`config.mk`:
```
export PLATFORM = ihp-sg13g2
export DESIGN_NAME = lsu_byte_master
export DESIGN_NICKNAME = d
export VERILOG_FILES = /design/src/rtl/lsu_byte_master.sv
export SDC_FILE = /design/constraint.sdc
export NUM_CORES = 1
export LEC_CHECK = 0
export BUFFER_PORTS_ARGS = -buffer_cell sg13g2_buf_2
export CAP_MARGIN = 20
export CORE_MARGIN = 24
export CORE_UTILIZATION = 38
export DETAILED_ROUTE_END_ITERATION = 10
export GPL_ROUTABILITY_DRIVEN = 0
export PLACE_DENSITY = 0.61
export SLEW_MARGIN = 10
export SYNTH_ARGS = -nofsm -noshare
export SYNTH_HDL_FRONTEND = slang
export SYNTH_SLANG_ARGS = --single-unit
```
`constraint.sdc`:
```
create_clock -name clk -period 1.5 [get_ports clk]
set_input_delay 0 -clock clk [delete_from_list [all_inputs] [get_ports clk]]
set_output_delay 0 -clock clk [all_outputs]
set_load 0.05 [all_outputs]
```
`src/rtl/lsu_byte_master.sv`:
```
`default_nettype none
// ============================================================================
//  Module   : lsu_byte_master
//  Purpose  : Load/store unit for a byte-wide, big-endian data memory port.
//             Splits one 32-bit load/store into byte-serial memory accesses,
//             reassembles load bytes with sign/zero extension, and returns
//             the result through a valid/ready response handshake.
//  Option   : LSU_ALIGN_CHK_EN - reject misaligned word/half requests with
//             rsp_err=1 and no memory access.
//  Revision : 1.0 - initial release
// ============================================================================
module lsu_byte_master #(
  parameter int ADDR_W = 8
) (
  input  logic              clk,
  input  logic              rst,
  input  logic              req_valid,
  output logic              req_ready,
  input  logic [2:0]        req_ld,
  input  logic [1:0]        req_st,
  input  logic [ADDR_W-1:0] req_addr,
  input  logic [31:0]       req_wdata,
  output logic              rsp_valid,
  input  logic              rsp_ready,
  output logic [31:0]       rsp_data,
  output logic              rsp_err,
  output logic [ADDR_W-1:0] mem_addr,
  output logic              mem_re,
  output logic              mem_we,
  output logic [7:0]        mem_wdata,
  input  logic [7:0]        mem_rdata
);

  // Load type encodings (DMRE_*); unlisted values mean "no load".
  localparam logic [2:0] c_dmre_lw  = 3'd1;
  localparam logic [2:0] c_dmre_lh  = 3'd2;
  localparam logic [2:0] c_dmre_lhu = 3'd3;
  localparam logic [2:0] c_dmre_lb  = 3'd4;
  localparam logic [2:0] c_dmre_lbu = 3'd5;
  // Store type encodings (DMWR_*); unlisted values mean "no store".
  localparam logic [1:0] c_dmwr_sw  = 2'd1;
  localparam logic [1:0] c_dmwr_sh  = 2'd2;
  localparam logic [1:0] c_dmwr_sb  = 2'd3;

  typedef enum logic [1:0] {
    IDLE  = 2'd0,
    XFER  = 2'd1,
    DRAIN = 2'd2,
    DONE  = 2'd3
  } state_t;

  state_t              state_q, state_d;
  logic [2:0]          cnt_q, cnt_d;       // index of the next byte to issue
  logic [2:0]          n_q, n_d;           // bytes in this access (1/2/4)
  logic [ADDR_W-1:0]   base_q, base_d;
  logic [2:0]          ld_q, ld_d;
  logic                is_ld_q, is_ld_d;
  logic [31:0]         sdata_q, sdata_d;   // store bytes, next one in [31:24]
  logic [23:0]         acc_q, acc_d;       // earlier load bytes; last byte comes from mem_rdata
  logic                rd_pend_q, rd_pend_d;
  logic [ADDR_W-1:0]   mem_addr_q, mem_addr_d;
  logic                mem_re_q, mem_re_d;
  logic                mem_we_q, mem_we_d;
  logic [7:0]          mem_wdata_q, mem_wdata_d;
  logic                rsp_valid_q, rsp_valid_d;
  logic [31:0]         rsp_data_q, rsp_data_d;
  logic                rsp_err_q, rsp_err_d;

  logic                w_is_ld;
  logic                w_is_st;
  logic [2:0]          w_n;
  logic [31:0]         w_sdata;
  logic                w_misalign;
  logic [31:0]         w_ld_word;

  // Sign/zero extension of the assembled big-endian load bytes.
  function automatic logic [31:0] f_extend(input logic [2:0] ld, input logic [31:0] w);
    case (ld)
      c_dmre_lh:  f_extend = {{16{w[15]}}, w[15:0]};
      c_dmre_lhu: f_extend = {16'h0000, w[15:0]};
      c_dmre_lb:  f_extend = {{24{w[7]}}, w[7:0]};
      c_dmre_lbu: f_extend = {24'h000000, w[7:0]};
      default:    f_extend = w;
    endcase
  endfunction

  // Request decode: load wins over store, byte count, store data alignment.
  always_comb begin
    w_is_ld = (req_ld == c_dmre_lw) || (req_ld == c_dmre_lh) || (req_ld == c_dmre_lhu) ||
              (req_ld == c_dmre_lb) || (req_ld == c_dmre_lbu);
    w_is_st = !w_is_ld &&
              ((req_st == c_dmwr_sw) || (req_st == c_dmwr_sh) || (req_st == c_dmwr_sb));
    if (w_is_ld) begin
      case (req_ld)
        c_dmre_lw:              w_n = 3'd4;
        c_dmre_lh, c_dmre_lhu:  w_n = 3'd2;
        default:                w_n = 3'd1;
      endcase
    end else begin
      case (req_st)
        c_dmwr_sw: w_n = 3'd4;
        c_dmwr_sh: w_n = 3'd2;
        default:   w_n = 3'd1;
      endcase
    end
    // Left-justify the store bytes so the first byte sent is always [31:24].
    case (w_n)
      3'd4:    w_sdata = req_wdata;
      3'd2:    w_sdata = {req_wdata[15:0], 16'h0000};
      default: w_sdata = {req_wdata[7:0], 24'h000000};
    endcase
`ifdef LSU_ALIGN_CHK_EN
    w_misalign = ((w_n == 3'd4) && (req_addr[1:0] != 2'b00)) ||
                 ((w_n == 3'd2) && req_addr[0]);
`else
    w_misalign = 1'b0;
`endif
    w_ld_word = {acc_q, mem_rdata};
  end

  // Next-state and next-output logic for the transfer sequencer.
  always_comb begin
    state_d     = state_q;
    cnt_d       = cnt_q;
    n_d         = n_q;
    base_d      = base_q;
    ld_d        = ld_q;
    is_ld_d     = is_ld_q;
    sdata_d     = sdata_q;
    acc_d       = rd_pend_q ? {acc_q[15:0], mem_rdata} : acc_q;
    rd_pend_d   = mem_re_q;
    mem_addr_d  = mem_addr_q;
    mem_re_d    = 1'b0;
    mem_we_d    = 1'b0;
    mem_wdata_d = mem_wdata_q;
    rsp_valid_d = rsp_valid_q;
    rsp_data_d  = rsp_data_q;
    rsp_err_d   = rsp_err_q;

    case (state_q)
      IDLE: begin
        if (req_valid) begin
          base_d     = req_addr;
          ld_d       = req_ld;
          is_ld_d    = w_is_ld;
          n_d        = w_n;
          acc_d      = 24'h000000;
          rsp_data_d = 32'h0000_0000;
          rsp_err_d  = 1'b0;
          if (!w_is_ld && !w_is_st) begin
            state_d     = DONE;
            rsp_valid_d = 1'b1;
          end else if (w_misalign) begin
            state_d     = DONE;
            rsp_valid_d = 1'b1;
            rsp_err_d   = 1'b1;
          end else begin
            // Byte 0 is issued in the cycle right after acceptance.
            state_d    = XFER;
            cnt_d      = 3'd1;
            mem_addr_d = req_addr;
            mem_re_d   = w_is_ld;
            mem_we_d   = w_is_st;
            if (w_is_st) begin
              mem_wdata_d = w_sdata[31:24];
              sdata_d     = {w_sdata[23:0], 8'h00};
            end
          end
        end
      end
      XFER: begin
        if (cnt_q == n_q) begin
          // The last byte is on the bus this cycle.
          cnt_d = 3'd0;
          if (is_ld_q) begin
            state_d = DRAIN;
          end else begin
            state_d     = DONE;
            rsp_valid_d = 1'b1;
            rsp_data_d  = 32'h0000_0000;
          end
        end else begin
          mem_addr_d = base_q + ADDR_W'(cnt_q);
          mem_re_d   = is_ld_q;
          mem_we_d   = !is_ld_q;
          if (!is_ld_q) begin
            mem_wdata_d = sdata_q[31:24];
            sdata_d     = {sdata_q[23:0], 8'h00};
          end
          cnt_d = cnt_q + 3'd1;
        end
      end
      DRAIN: begin
        // Final read byte arrives now; build the extended result directly.
        state_d     = DONE;
        rsp_valid_d = 1'b1;
        rsp_data_d  = f_extend(ld_q, w_ld_word);
      end
      DONE: begin
        if (rsp_ready) begin
          state_d     = IDLE;
          rsp_valid_d = 1'b0;
          rsp_data_d  = 32'h0000_0000;
          rsp_err_d   = 1'b0;
        end
      end
      default: begin
        state_d = IDLE;
      end
    endcase
  end

  // State and registered outputs; reset abandons any access in flight.
  always_ff @(posedge clk) begin
    if (rst) begin
      state_q     <= IDLE;
      cnt_q       <= 3'd0;
      n_q         <= 3'd0;
      base_q      <= '0;
      ld_q        <= 3'd0;
      is_ld_q     <= 1'b0;
      sdata_q     <= 32'h0000_0000;
      acc_q       <= 24'h000000;
      rd_pend_q   <= 1'b0;
      mem_addr_q  <= '0;
      mem_re_q    <= 1'b0;
      mem_we_q    <= 1'b0;
      mem_wdata_q <= 8'h00;
      rsp_valid_q <= 1'b0;
      rsp_data_q  <= 32'h0000_0000;
      rsp_err_q   <= 1'b0;
    end else begin
      state_q     <= state_d;
      cnt_q       <= cnt_d;
      n_q         <= n_d;
      base_q      <= base_d;
      ld_q        <= ld_d;
      is_ld_q     <= is_ld_d;
      sdata_q     <= sdata_d;
      acc_q       <= acc_d;
      rd_pend_q   <= rd_pend_d;
      mem_addr_q  <= mem_addr_d;
      mem_re_q    <= mem_re_d;
      mem_we_q    <= mem_we_d;
      mem_wdata_q <= mem_wdata_d;
      rsp_valid_q <= rsp_valid_d;
      rsp_data_q  <= rsp_data_d;
      rsp_err_q   <= rsp_err_d;
    end
  end

  assign req_ready = (state_q == IDLE) && !rst;
  assign rsp_valid = rsp_valid_q;
  assign rsp_data  = rsp_data_q;
  assign rsp_err   = rsp_err_q;
  assign mem_addr  = mem_addr_q;
  assign mem_re    = mem_re_q;
  assign mem_we    = mem_we_q;
  assign mem_wdata = mem_wdata_q;

endmodule
`default_nettype wire

```
### Word-level counts from Yosys, hierarchy flattened

Index checks and enable logic that the tools add are counted.

* reduce and logical (&&, ||, !) cells: 25
* add/sub/neg operators: 2
* equality and inequality tests: 26
* mux-type cells: 55

Operators by type and width (count)
* 32-bit 2-to-1 mux: 9
* 32-bit case mux with 4 select lines: 2
* 32-bit case mux with 2 select lines: 2
* 24-bit 2-to-1 mux: 3
* 8-bit 2-to-1 mux: 8
* 8-bit case mux with 2 select lines: 2
* 3-bit case mux with 2 select lines: 3
* 2-bit != test, second input constant: 8
* 3-bit by 2-bit equality test with 1-bit output, second input constant: 5
* 3-bit equality test, second input constant: 5
* 1-bit 2-to-1 mux: 13
* 3-bit 2-to-1 mux: 4
* 3-bit AND reduction: 3
* 8-bit by 3-bit adder with 8-bit output: 1
* 2-bit equality test, second input constant: 4
* 2-bit 2-to-1 mux: 4
* 2-bit case mux with 4 select lines: 1
* 4-bit AND reduction: 2
* 1-bit logical OR: 6
* 1-bit case mux with 2 select lines: 3
* 6-bit AND reduction: 1
* 5-bit AND reduction: 1
* 2-bit by 1-bit equality test with 1-bit output, second input constant: 2
* 1-bit logical NOT: 4
* 9 further kinds: 12

* bits of input ports: 57
* output and inout bits: 53
* register bits: 129

### Longest topological paths before layout

Gate-level depths: netlist of the first run.

* depth in word-level cells: 12
* mapped depth: 10
* depth with buffers taken out: 5

### Worst setup path before layout of the first run

No wires, ideal clock.

* kind: reg-to-reg
* from: reg state_q[0]
* to: reg base_q[2]
* arrival: 1372 ps
* period minus slack after synthesis: 1488 ps
* cell stages (with the launch flop): 9
* library setup time: 116 ps
* data required time: 1384 ps
* setup slack: 12 ps
* cells stage by stage: dfrbpq_1 > buf_4 > buf_8 > nor3_1 > and2_1 > buf_1 > buf_2 > a22oi_1 > inv_1

* word-level cells in the longest chain between the ends: 2

Ends and longest elaborated chain
* start, declared: line 52 `state_t state_q, state_d;`
* start signal, assigned: line 233 `state_q <= state_d;`
* 2-bit logical NOT: line 140 `case (state_q)`
* 2-bit AND reduction (no line)
* end signal, assigned: line 236 `base_q <= base_d;`
* end, declared: line 55 `logic [ADDR_W-1:0] base_q, base_d;`

No other way between the ends.
A chain may end at the register's enable or synchronous reset.

### Worst setup path after layout of the first run

* from: reg cnt_q[0]
* to: reg sdata_q[21]

* word-level cells in the longest chain between the ends: 3

Ends and longest elaborated chain
* start, declared: line 53 `logic [2:0] cnt_q, cnt_d;`
* start signal, assigned: line 234 `cnt_q <= cnt_d;`
* 3-bit equality test: line 172 `if (cnt_q == n_q) begin`
* 2-bit != test (no line)
* 6-bit AND reduction (no line)
* end signal, assigned: line 239 `sdata_q <= sdata_d;`
* end, declared: line 58 `logic [31:0] sdata_q, sdata_d;`

No other way between the ends.

==> results by group, run 1 <==
Route
  • Pre-antenna DRT Iters: 4
  • DR WL/cell: 23.90 um
  • Residual DRC count: 0
  • Total Wirelength: 25,980 um
  • Vias: 5,859
  • Post-route ant nets: 0
  • Avg Vias per Cell: 5.390
  • Initial DRC Count: 226

STA
  • Final Hold Viols: 0
  • Max-fanout violation count: 1
  • Min Hold Slack: 62.32 ps
  • RSZ-0062 raised after global routing: no
  • Tcrit/Tclk final: 90.85%
  • Final setup viols: 0
  • Max Clock Skew: 13.08 ps
  • Slew headroom: 85.41%
  • Total negative slack: 0 ps
  • Worst Tran Pin Value: 365.8 ps
  • Fmax: 733.8 MHz
  • Final Critical Period: 1363 ps
  • Max-slew violations: 0

Global route
  • GRT Overall Usage: 6.847%
  • Initial antenna violation count: 0
  • GRT overflow: 0
  • Vias in the first global route: 6,059
  • First-pass GRT wire length: 40,140 um
  • Largest net degree at the start of global routing: 17

Clock tree
  • Post CTS Setup Buffer Count: 0
  • TritonCTS clock tree: built
  • Num CTS Buffers: 49
  • Worst skew pair latency: 370 ps
  • Max Buffers Root-to-Sink: 3
  • Clk slew on worst S/H paths: 20 ps
  • Htree depth: 5
  • Clock Sinks: 120
  • Clk root buf: buf_8

Logic synthesis
  • Yosys warning count: 1
  • Unique masters post-synth: 35
  • Seq/Total Area, Yosys: 49.01%
  • Post-Synthesis Cells: 733
  • Mean post-synth cell area: 16.37 sq um
  • Synth Flop Type: dfrbpq_1
  • Seq cells post-synth: 120
  • Mapped Area: 12,000 sq um

Placed design
  • Placed Area: 13,670 sq um
  • Placed Cells: 976
  • Detailed placement HPWL: 19,750 um
  • Port bufs: 108

Critical path
  • Critical Path Source: cnt_q[0]$_SDFFE_PP0P_
  • Critical Path Start Type: flop
  • Crit path arrival time: 1600 ps
  • Worst EP required: 1740 ps
  • Crit. End Element: flop
  • Crit Path Max Fanout: 8
  • Crit path kind: reg -> reg
  • Reg2reg start: cnt_q[0]$_SDFFE_PP0P_

Pwr
  • VDD IR-drop max: 13.67 mV
  • Overall power: 0.01042 W
  • Static Leak: 1033 nW
  • P per Cell Area: 647.5 nW/um^2

Cells and area
  • Fraction of layout cells with a size suffix above 1: 17.57%
  • N_diodes: 0
  • Final Cell Area: 16,100 sq um
  • Register area: 5879 sq um
  • Area Growth Syn to Fin: 34.18%
  • Final instance count without filler cells: 1,087
  • Layout net count: 1,138
  • Layout filler cell count: 1,748
  • Multi-input gate area: 4906 sq um

Die
  • Initial core utilization: 38.85%
  • CORE AREA: 30,880 sq um
  • Row count: 46
  • Overall die height: 225.7 um
  • IO Pins: 110
  • Die Area: 50,930 sq um
  • N_taps: 0
  • Die X: 225.7 um

Run
  • Count of max-cap constraint violations: 0

Hold path
  • Hold_sp: req_st[0]
  • Worst Hold Class: in -> reg

Status
  • Run status: finished with violations
  • Violated checks: max-fanout violations
-- registers in the layout, summed over array words and instances, names as in the netlist, 8 cells and up --
signal / cells
sdata_q: 24
base_q: 8
rsp_data: 32
acc_q: 24
mem_wdata: 8
mem_addr: 8
-- path summary, 6_finish.rpt --
kind / to / cells past startpoint / slack (ps)
worst max register to register: sdata_q[21]$_SDFFE_PP0P_ / 8 / 140
worst max-delay path: sdata_q[21]$_SDFFE_PP0P_ / 8 / 140
worst min-delay path: n_q[0]$_SDFFE_PP0P_ / 6 / 60
worst min register to register: rd_pend_q$_SDFF_PP0_ / 1 / 270
-- final cells by class --
cell class / instances / share of cell area [%]
Multi-Input combinational cell: 491 / 30.48
Timing Repair Buffer: 248 / 16.24
Tie cell: 121 / 5.455
Clock buffer: 49 / 9.344
Inverter: 50 / 1.691
Clock inverter: 8 / 0.2705
Sequential cell: 120 / 36.52
-- stage by stage --
| step | utilization, % | setup slack, ps |
|---|---|---|
| 2_1_floorplan | - | 11.64 |
| 3_3_place_gp | 44.25 | 177.8 |
| 3_5_place_dp | 44.25 | 139.7 |
| 4_1_cts | 52.12 | 136.0 |
| 5_1_grt | 52.13 | 44.44 |
| 6_report | 52.13 | 137.2 |
-- power breakdown --
part | total, W | switching (W) | internal (W)
combinational | 0.00132 | 0.000777 | 0.000545
sequential | 0.00469 | 0.0000812 | 0.00460
clock | 0.00441 | 0.00124 | 0.00317
-- layer usage --
| layer | part of all wire (%) | up-vias | routed length (um) | track usage (%) |
|---|---|---|---|---|
| Metal3 | 44 | 92 | 11530 | 10.91 |
| Metal2 | 53 | 2591 | 13880 | 17.13 |
| Metal5 | 0 | - | 0 | 0 |
| Metal4 | 2.2 | 0 | 564 | 0 |
| Metal1 | - | 3176 | - | - |
-- worst max-delay path, stage by stage, from the launching register on --
cell	delay [ps]
dfrbpq_1	210
xnor2_1	140
nand3_1	170
a22oi_1	190
buf_8	140
buf_8	80
buf_1	150
a221oi_1	80
nor3_2	80
-- placed cells by master, fill, tap and decap left out, drive strengths merged --
cell type    count
nand3            3
inv             58
and2            22
nor2b           42
xnor2            7
a21oi           97
tielo            1
or2              6
nand3b          29
or3             17
and3             1
nor4            14
a21o            33
a221oi          21
dfrbpq         120
dlygate4sd3     54
xor2             2
nand2           45
tiehi          120
nand2b           6
o21ai           30
or4              1
buf            243
a22oi           23
nand4            1
nor3            19
nor2            69
mux2             3
-- Yosys cell counts, types with 6 or more instances --
| master | instances | share of area (%) |
|---|---|---|
| buf_2 | 16 | 1.2 |
| buf_4 | 10 | 1.2 |
| buf_16 | 7 | 2.6 |
| buf_1 | 34 | 2.1 |
| and2_1 | 22 | 1.7 |
| xnor2_1 | 7 | 0.85 |
| nand2_1 | 44 | 2.7 |
| nor2b_2 | 8 | 0.85 |
| or2_1 | 6 | 0.45 |
| nor2_1 | 69 | 4.2 |
| nor3_1 | 10 | 0.76 |
| nand2b_1 | 6 | 0.45 |
| dfrbpq_1 | 120 | 49 |
| o21ai_1 | 30 | 2.3 |
| a221oi_1 | 21 | 2.5 |
| a21oi_1 | 96 | 7.3 |
| nor4_1 | 14 | 1.3 |
| nor2b_1 | 34 | 2.6 |
| inv_1 | 50 | 2.3 |
| nor3_2 | 9 | 1.2 |
| a22oi_1 | 23 | 2.1 |
| a21o_1 | 33 | 3.5 |
| nand3b_1 | 29 | 3.1 |
| or3_1 | 17 | 1.8 |
-- kinds of logic after synthesis --
family | after synthesis | share of synthesized area, %
compound gates | 204 | 17.76
simple gates | 275 | 21.58
flops | 120 | 49.01
buf+inv | 120 | 9.983
xor+xnor | 9 | 1.089
mux | 3 | 0.4538
other cells | 2 | 0.1210
-- repair_timing --
action                                 CTS  global route
gates resized for setup                  0             1
endpoints found under the hold margin   72             0
hold buffers                            54             0
setup endpoints to repair                0             6
No activity file was read; power rests on OpenSTA's default activity.
==> inputs of run 2 (changes only) <==
--- a/config.mk
+++ b/config.mk
@@ -8,10 +8,10 @@
 export BUFFER_PORTS_ARGS = -buffer_cell sg13g2_buf_2
 export CAP_MARGIN = 20
 export CORE_MARGIN = 24
-export CORE_UTILIZATION = 38
+export CORE_UTILIZATION = 58
 export DETAILED_ROUTE_END_ITERATION = 10
 export GPL_ROUTABILITY_DRIVEN = 0
-export PLACE_DENSITY = 0.61
+export PLACE_DENSITY = 0.86
 export SLEW_MARGIN = 10
 export SYNTH_ARGS = -nofsm -noshare
 export SYNTH_HDL_FRONTEND = slang
==> results by group, run 2 (synthesis gave the netlist of run 1 again) <==
Status
  • Run status: finished with violations
  • Violated checks: max-fanout violations

Route
  • Residual DRC count: 0
  • Total Wirelength: 28,560 um
  • Pre-antenna DRT Iters: 4
  • Post-route ant nets: 0
  • Metal2 Routed Length: 15,060 um
  • Vias: 6,441
  • DR WL/cell: 26.18 um
  • Avg Vias per Cell: 5.904
  • Metal3 routed WL: 11,320 um
  • Initial DRC Count: 493
  • Routed wl Metal4: 2177 um

Critical path
  • CP endpoint: sdata_q[15]$_SDFFE_PP0P_
  • Crit. End Element: flop
  • Critical Path Source: cnt_q[0]$_SDFFE_PP0P_
  • Crit path arrival time: 1590 ps
  • Crit path kind: reg -> reg
  • Reg-to-reg slack, setup: 140 ps
  • Reg2reg start: cnt_q[0]$_SDFFE_PP0P_
  • Critical Path Most Common Cell: buf_8
  • Crit Path Max Fanout: 8
  • Critical Path Start Type: flop
  • Worst EP required: 1720 ps
  • Reg2Reg Capture Point: sdata_q[15]$_SDFFE_PP0P_
  • Crit path max-delay cell type: dfrbpq_1
  • Worst R2R Path Depth: 8
  • Cell Chain, Critical Path: xnor2_1, nand3_1, a22oi_1, buf_8, buf_8, buf_1, nand3b_1, a21oi_1
  • CP peak stage delay: 210 ps

Hold path
  • Hold_sp: req_wdata[31]
  • Worst Hold Class: in -> reg

Clock tree
  • Worst skew pair latency: 360 ps
  • Clock Sinks: 120
  • TritonCTS clock tree: built
  • Htree depth: 5
  • Max Buffers Root-to-Sink: 3
  • Num CTS Buffers: 49
  • Clk root buf: buf_8
  • Clk slew on worst S/H paths: 20 ps

Placed design
  • Detailed placement HPWL: 19,250 um
  • Port bufs: 108
  • Post-Place Worst Slack: 131.0 ps

STA
  • Max Clock Skew: 13.34 ps
  • Slew headroom: 85.59%
  • Tcrit/Tclk final: 90.88%
  • Total negative slack: 0 ps
  • Max-slew violations: 0
  • RSZ-0062 raised after global routing: no
  • Min Hold Slack: 34.51 ps
  • Final Hold Viols: 0
  • Fmax: 733.5 MHz
  • Max-fanout violation count: 1
  • Final setup viols: 0
  • Final worst slack: 136.7 ps
  • Worst Tran Pin Value: 361.3 ps
  • Final Critical Period: 1363 ps

Cells and area
  • Most frequent cells in the layout: 120 x tiehi, 119 x dfrbpq_1, 113 x buf_2
  • Fraction of layout cells with a size suffix above 1: 17.14%
  • Most common cell after layout, fill and taps aside: tiehi
  • Area Growth Syn to Fin: 33.86%
  • N_diodes: 0
  • Layout filler cell count: 788
  • Layout net count: 1,142
  • Final core utilization: 80.01%
  • Max reg flops: 32

Pwr
  • VDD IR-drop max: 12.05 mV
  • Switching Fraction: 20.71%
  • Reg power frac: 44.8%
  • Sw power: 0.002168 W
  • Overall power: 0.01047 W
  • Int Power: 0.008303 W
  • Static Leak: 379.1 nW
  • Comb power frac: 12.9%
  • Clock power share: 42.3%
  • P per Cell Area: 652.0 nW/um^2

Die
  • IO Pins: 110
  • Overall die height: 191.8 um
  • Die Area: 36,790 sq um
  • Die X: 191.8 um
  • CORE AREA: 20,070 sq um
  • Row count: 37
  • Initial core utilization: 59.77%
  • N_taps: 0

Global route
  • Largest net degree at the start of global routing: 17
  • GRT overflow: 0
  • Initial antenna violation count: 0
  • Vias in the first global route: 6,402
  • First-pass GRT wire length: 44,140 um
  • GRT Overall Usage: 10.49%

Run
  • Count of max-cap constraint violations: 0
[run 2: cell types whose count changed in the layout (fill, tap and decap cells not counted), sizes merged]
| cell | change |
|---|---|
| buf | +6 |
| dlygate4sd3 | -2 |
[run 2: repair_timing]
item	CTS	global route
resized for setup	0	2
hold buffers	52	0
setup endpoints to repair	0	15
setup buffers	0	2
endpoints found under the hold margin	67	0
[run 2: power by group through the flow]
stage | combinational [W] | clock (W) | sequential, W
floorplan | 0.000859 | 0 | 0.00482
global placement | 0.00118 | 0 | 0.00471
detailed placement | 0.00120 | 0 | 0.00472
CTS | 0.00130 | 0.00446 | 0.00469
global route | 0.00146 | 0.00465 | 0.00471
finish | 0.00135 | 0.00443 | 0.00469
[run 2: critical path, delay by kind of cell, from the launching register on]
family                 cells  cell delay [ps]
buffers and inverters      3              340
AND/OR/NAND/NOR            2              270
AO/OA/AOI/OAI              2              240
flip-flops                 1              210
XOR/XNOR                   1              150
[run 2: how the worst min path moves through the flow]
stage          slack (ps)                        end  cells past startpoint
2_1_floorplan         110     base_q[0]$_SDFFE_PP0P_                      2
3_5_place_dp          190     base_q[6]$_SDFFE_PP0P_                      3
6_report               30  mem_wdata[7]$_SDFFE_PP0P_                      5
4_1_cts                20  mem_wdata[7]$_SDFFE_PP0P_                      5
5_1_grt                20          mem_we$_SDFF_PP0_                      3
3_3_place_gp          190     base_q[7]$_SDFFE_PP0P_                      3
[run 2: per-layer routing]
metal / part of all wire, % / global-route usage [%]
Metal2: 53 / 27.64
Metal3: 40 / 14.82
Metal4: 7.6 / 1.073
Metal5: 0.028 / 0
[run 2: area by class of cell]
type / count / area [sq um] / share of cell area [%]
flip-flops and latches: 120 / 5880 / 36.62
multi-input cells: 491 / 4910 / 30.57
repair buffers: 252 / 2571 / 16.01
clock buffers: 49 / 1504 / 9.366
tie cells: 121 / 878.2 / 5.468
inverters: 50 / 272.2 / 1.695
clock inverters: 8 / 43.55 / 0.2712
[run 2: metrics by stage]
| step | instance area (sq um) | cells |
|---|---|---|
| 6_report | 16060 | 1091 |
| 4_1_cts | 16040 | 1089 |
| 5_1_grt | 16060 | 1091 |
| 3_5_place_dp | 13640 | 980 |
| 2_1_floorplan | 12860 | 852 |
| 3_3_place_gp | 13640 | 980 |
==> inputs of run 3 (changes only) <==
--- a/config.mk
+++ b/config.mk
@@ -8,10 +8,10 @@
 export BUFFER_PORTS_ARGS = -buffer_cell sg13g2_buf_2
 export CAP_MARGIN = 20
 export CORE_MARGIN = 24
-export CORE_UTILIZATION = 58
+export CORE_UTILIZATION = 52
 export DETAILED_ROUTE_END_ITERATION = 10
 export GPL_ROUTABILITY_DRIVEN = 0
-export PLACE_DENSITY = 0.86
+export PLACE_DENSITY = 0.81
 export SLEW_MARGIN = 10
 export SYNTH_ARGS = -nofsm -noshare
 export SYNTH_HDL_FRONTEND = slang
==> constraint.sdc (replaced) <==
create_clock -name clk -period 1.19 [get_ports clk]
set_input_delay 0 -clock clk [delete_from_list [all_inputs] [get_ports clk]]
set_output_delay 0 -clock clk [all_outputs]
set_load 0.05 [all_outputs]
==> results by group, run 3 (synthesis gave the netlist of run 1 again) <==
Status
  • Run status: finished with violations
  • Violated checks: max-fanout violations, negative setup slack

Critical path
  • Critical Path Most Common Cell: buf_8
  • Worst EP required: 1410 ps
  • Cell Chain, Critical Path: xnor2_1, nand3_1, a22oi_1, buf_8, buf_8, buf_8, nand3b_1, o21ai_1
  • Crit path kind: reg -> reg
  • Crit Path Max Fanout: 6
  • Critical Path Start Type: flop
  • Crit path max-delay cell type: dfrbpq_2
  • Crit path arrival time: 1440 ps
  • Crit. End Element: flop
  • CP peak stage delay: 180 ps

Route
  • Initial DRC Count: 376
  • Post-route ant nets: 0
  • Pre-antenna DRT Iters: 5
  • Vias: 6,427
  • Total Wirelength: 28,170 um
  • Avg Vias per Cell: 5.698
  • Residual DRC count: 0
  • DR WL/cell: 24.98 um

Die
  • N_taps: 0
  • Die X: 199.9 um
  • Overall die height: 199.9 um
  • CORE AREA: 22,360 sq um
  • IO Pins: 110
  • Die Area: 39,960 sq um
  • Initial core utilization: 53.65%
  • Row count: 39

Pwr
  • Static Leak: 493.9 nW
  • Clock power share: 41.0%
  • VDD IR-drop max: 17.66 mV
  • P per Cell Area: 804.0 nW/um^2
  • Comb power frac: 15.5%
  • Reg power frac: 43.5%
  • Int Power: 0.01080 W
  • Switching Fraction: 20.55%
  • Sw power: 0.002793 W

Cells and area
  • Max reg flops: 32
  • N_diodes: 0
  • Area Growth Syn to Fin: 40.88%
  • Final core utilization: 75.58%
  • Most common cell after layout, fill and taps aside: buf_2
  • Most frequent cells in the layout: 139 x buf_2, 120 x tiehi, 113 x dfrbpq_1
  • Fraction of layout cells with a size suffix above 1: 23.05%
  • Final instance count without filler cells: 1,128
  • Layout filler cell count: 899
  • Layout net count: 1,179

STA
  • Worst Tran Pin Value: 364.3 ps
  • Final worst slack: -34.79 ps
  • Final Critical Period: 1225 ps
  • Max Clock Skew: 7.422 ps
  • Final setup viols: 10
  • Fmax: 816.5 MHz
  • Max-slew violations: 0
  • RSZ-0062 raised after global routing: yes
  • Tcrit/Tclk final: 102.9%
  • Max-fanout violation count: 1
  • Final Hold Viols: 0
  • Slew headroom: 85.47%

Global route
  • Grt peak-use layer: Metal2
  • Metal2 GRT Util: 24.59%
  • Metal4 usage: 0.2453%
  • Grt Metal3 use: 13.83%
  • First-pass GRT wire length: 42,880 um
  • GRT overflow: 0
  • GRT Overall Usage: 9.359%
  • Largest net degree at the start of global routing: 17
  • Initial antenna violation count: 0
  • Vias in the first global route: 6,493

Clock tree
  • Htree depth: 5
  • Clk slew on worst S/H paths: 20 ps
  • Num CTS Buffers: 49
  • Worst skew pair latency: 370 ps
  • Clk root buf: buf_8
  • Max Buffers Root-to-Sink: 3
  • TritonCTS clock tree: built
  • Clock Sinks: 120

Hold path
  • Worst Hold Class: in -> reg

Placed design
  • Post-Place Worst Slack: -213.3 ps
  • Placed Cells: 1,008
  • Detailed placement HPWL: 19,750 um
  • Port bufs: 108

Run
  • Count of max-cap constraint violations: 0
## run 3: cell types whose count changed in the layout (fill, tap and decap cells not counted), sizes merged
cell,before,now
buf,249,291
dlygate4sd3,52,47
## run 3: metal layers
layer	up-vias	wire, um
Metal1	3277	-
Metal2	2887	15120
Metal3	263	11500
Metal4	0	1545
Metal5	-	0
## run 3: power by group through the flow
stage	Combinational (W)	Sequential (W)	Clock, W
global route	0.00226	0.00594	0.00586
global placement	0.00160	0.00594	0
CTS	0.00182	0.00591	0.00561
floorplan	0.00109	0.00608	0
finish	0.00210	0.00592	0.00557
detailed placement	0.00163	0.00595	0
## run 3: critical path, delay by kind of cell (launching register included)
kind	cells	cell delay, ps
buffers and inverters	3	290
AO/OA/AOI/OAI	2	260
AND/OR/NAND/NOR	2	230
flip-flops	1	180
XOR/XNOR	1	110
## run 3: metrics by stage
stage	total power [W]	instance area, sq um	setup TNS, ps	hold WS (ps)
4_1_cts	0.01334	16440	-137.9	6.042
3_3_place_gp	0.007543	13960	-191.8	184.7
5_1_grt	0.01406	16900	-3528	18.60
6_report	0.01359	16900	-128.1	27.71
2_1_floorplan	0.007168	12880	0	110.8
3_5_place_dp	0.007583	13970	-2449	185.8
## run 3: area by class of cell
type | instances | area (sq um) | share of cell area, %
Sequential cell | 120 | 5891 | 34.86
Multi-Input combinational cell | 491 | 4993 | 29.54
Timing Repair Buffer | 289 | 3319 | 19.64
Clock buffer | 49 | 1504 | 8.900
Tie cell | 121 | 878.2 | 5.196
Inverter | 50 | 272.2 | 1.610
Clock inverter | 8 | 43.55 | 0.2576
## run 3: final timing paths
| path | to | slack, ps | startpoint | cells after the start |
|---|---|---|---|---|
| max | sdata_q[31]$_SDFFE_PP0P_ | -30 | n_q[2]$_SDFFE_PP0P_ | 8 |
| min | sdata_q[17]$_SDFFE_PP0P_ | 30 | req_wdata[9] | 5 |
| max reg2reg | sdata_q[31]$_SDFFE_PP0P_ | -30 | n_q[2]$_SDFFE_PP0P_ | 8 |
| min reg2reg | rd_pend_q$_SDFF_PP0_ | 270 | mem_re$_SDFF_PP0_ | 1 |
## run 3: timing repair
item | 4_1_cts | 5_1_grt
pin swaps | 6 | 39
endpoints found under the hold margin | 67 | 0
setup buffers | 7 | 12
hold buffers | 47 | 0
gates resized for setup | 16 | 60
endpoints found under the setup margin | 50 | 99
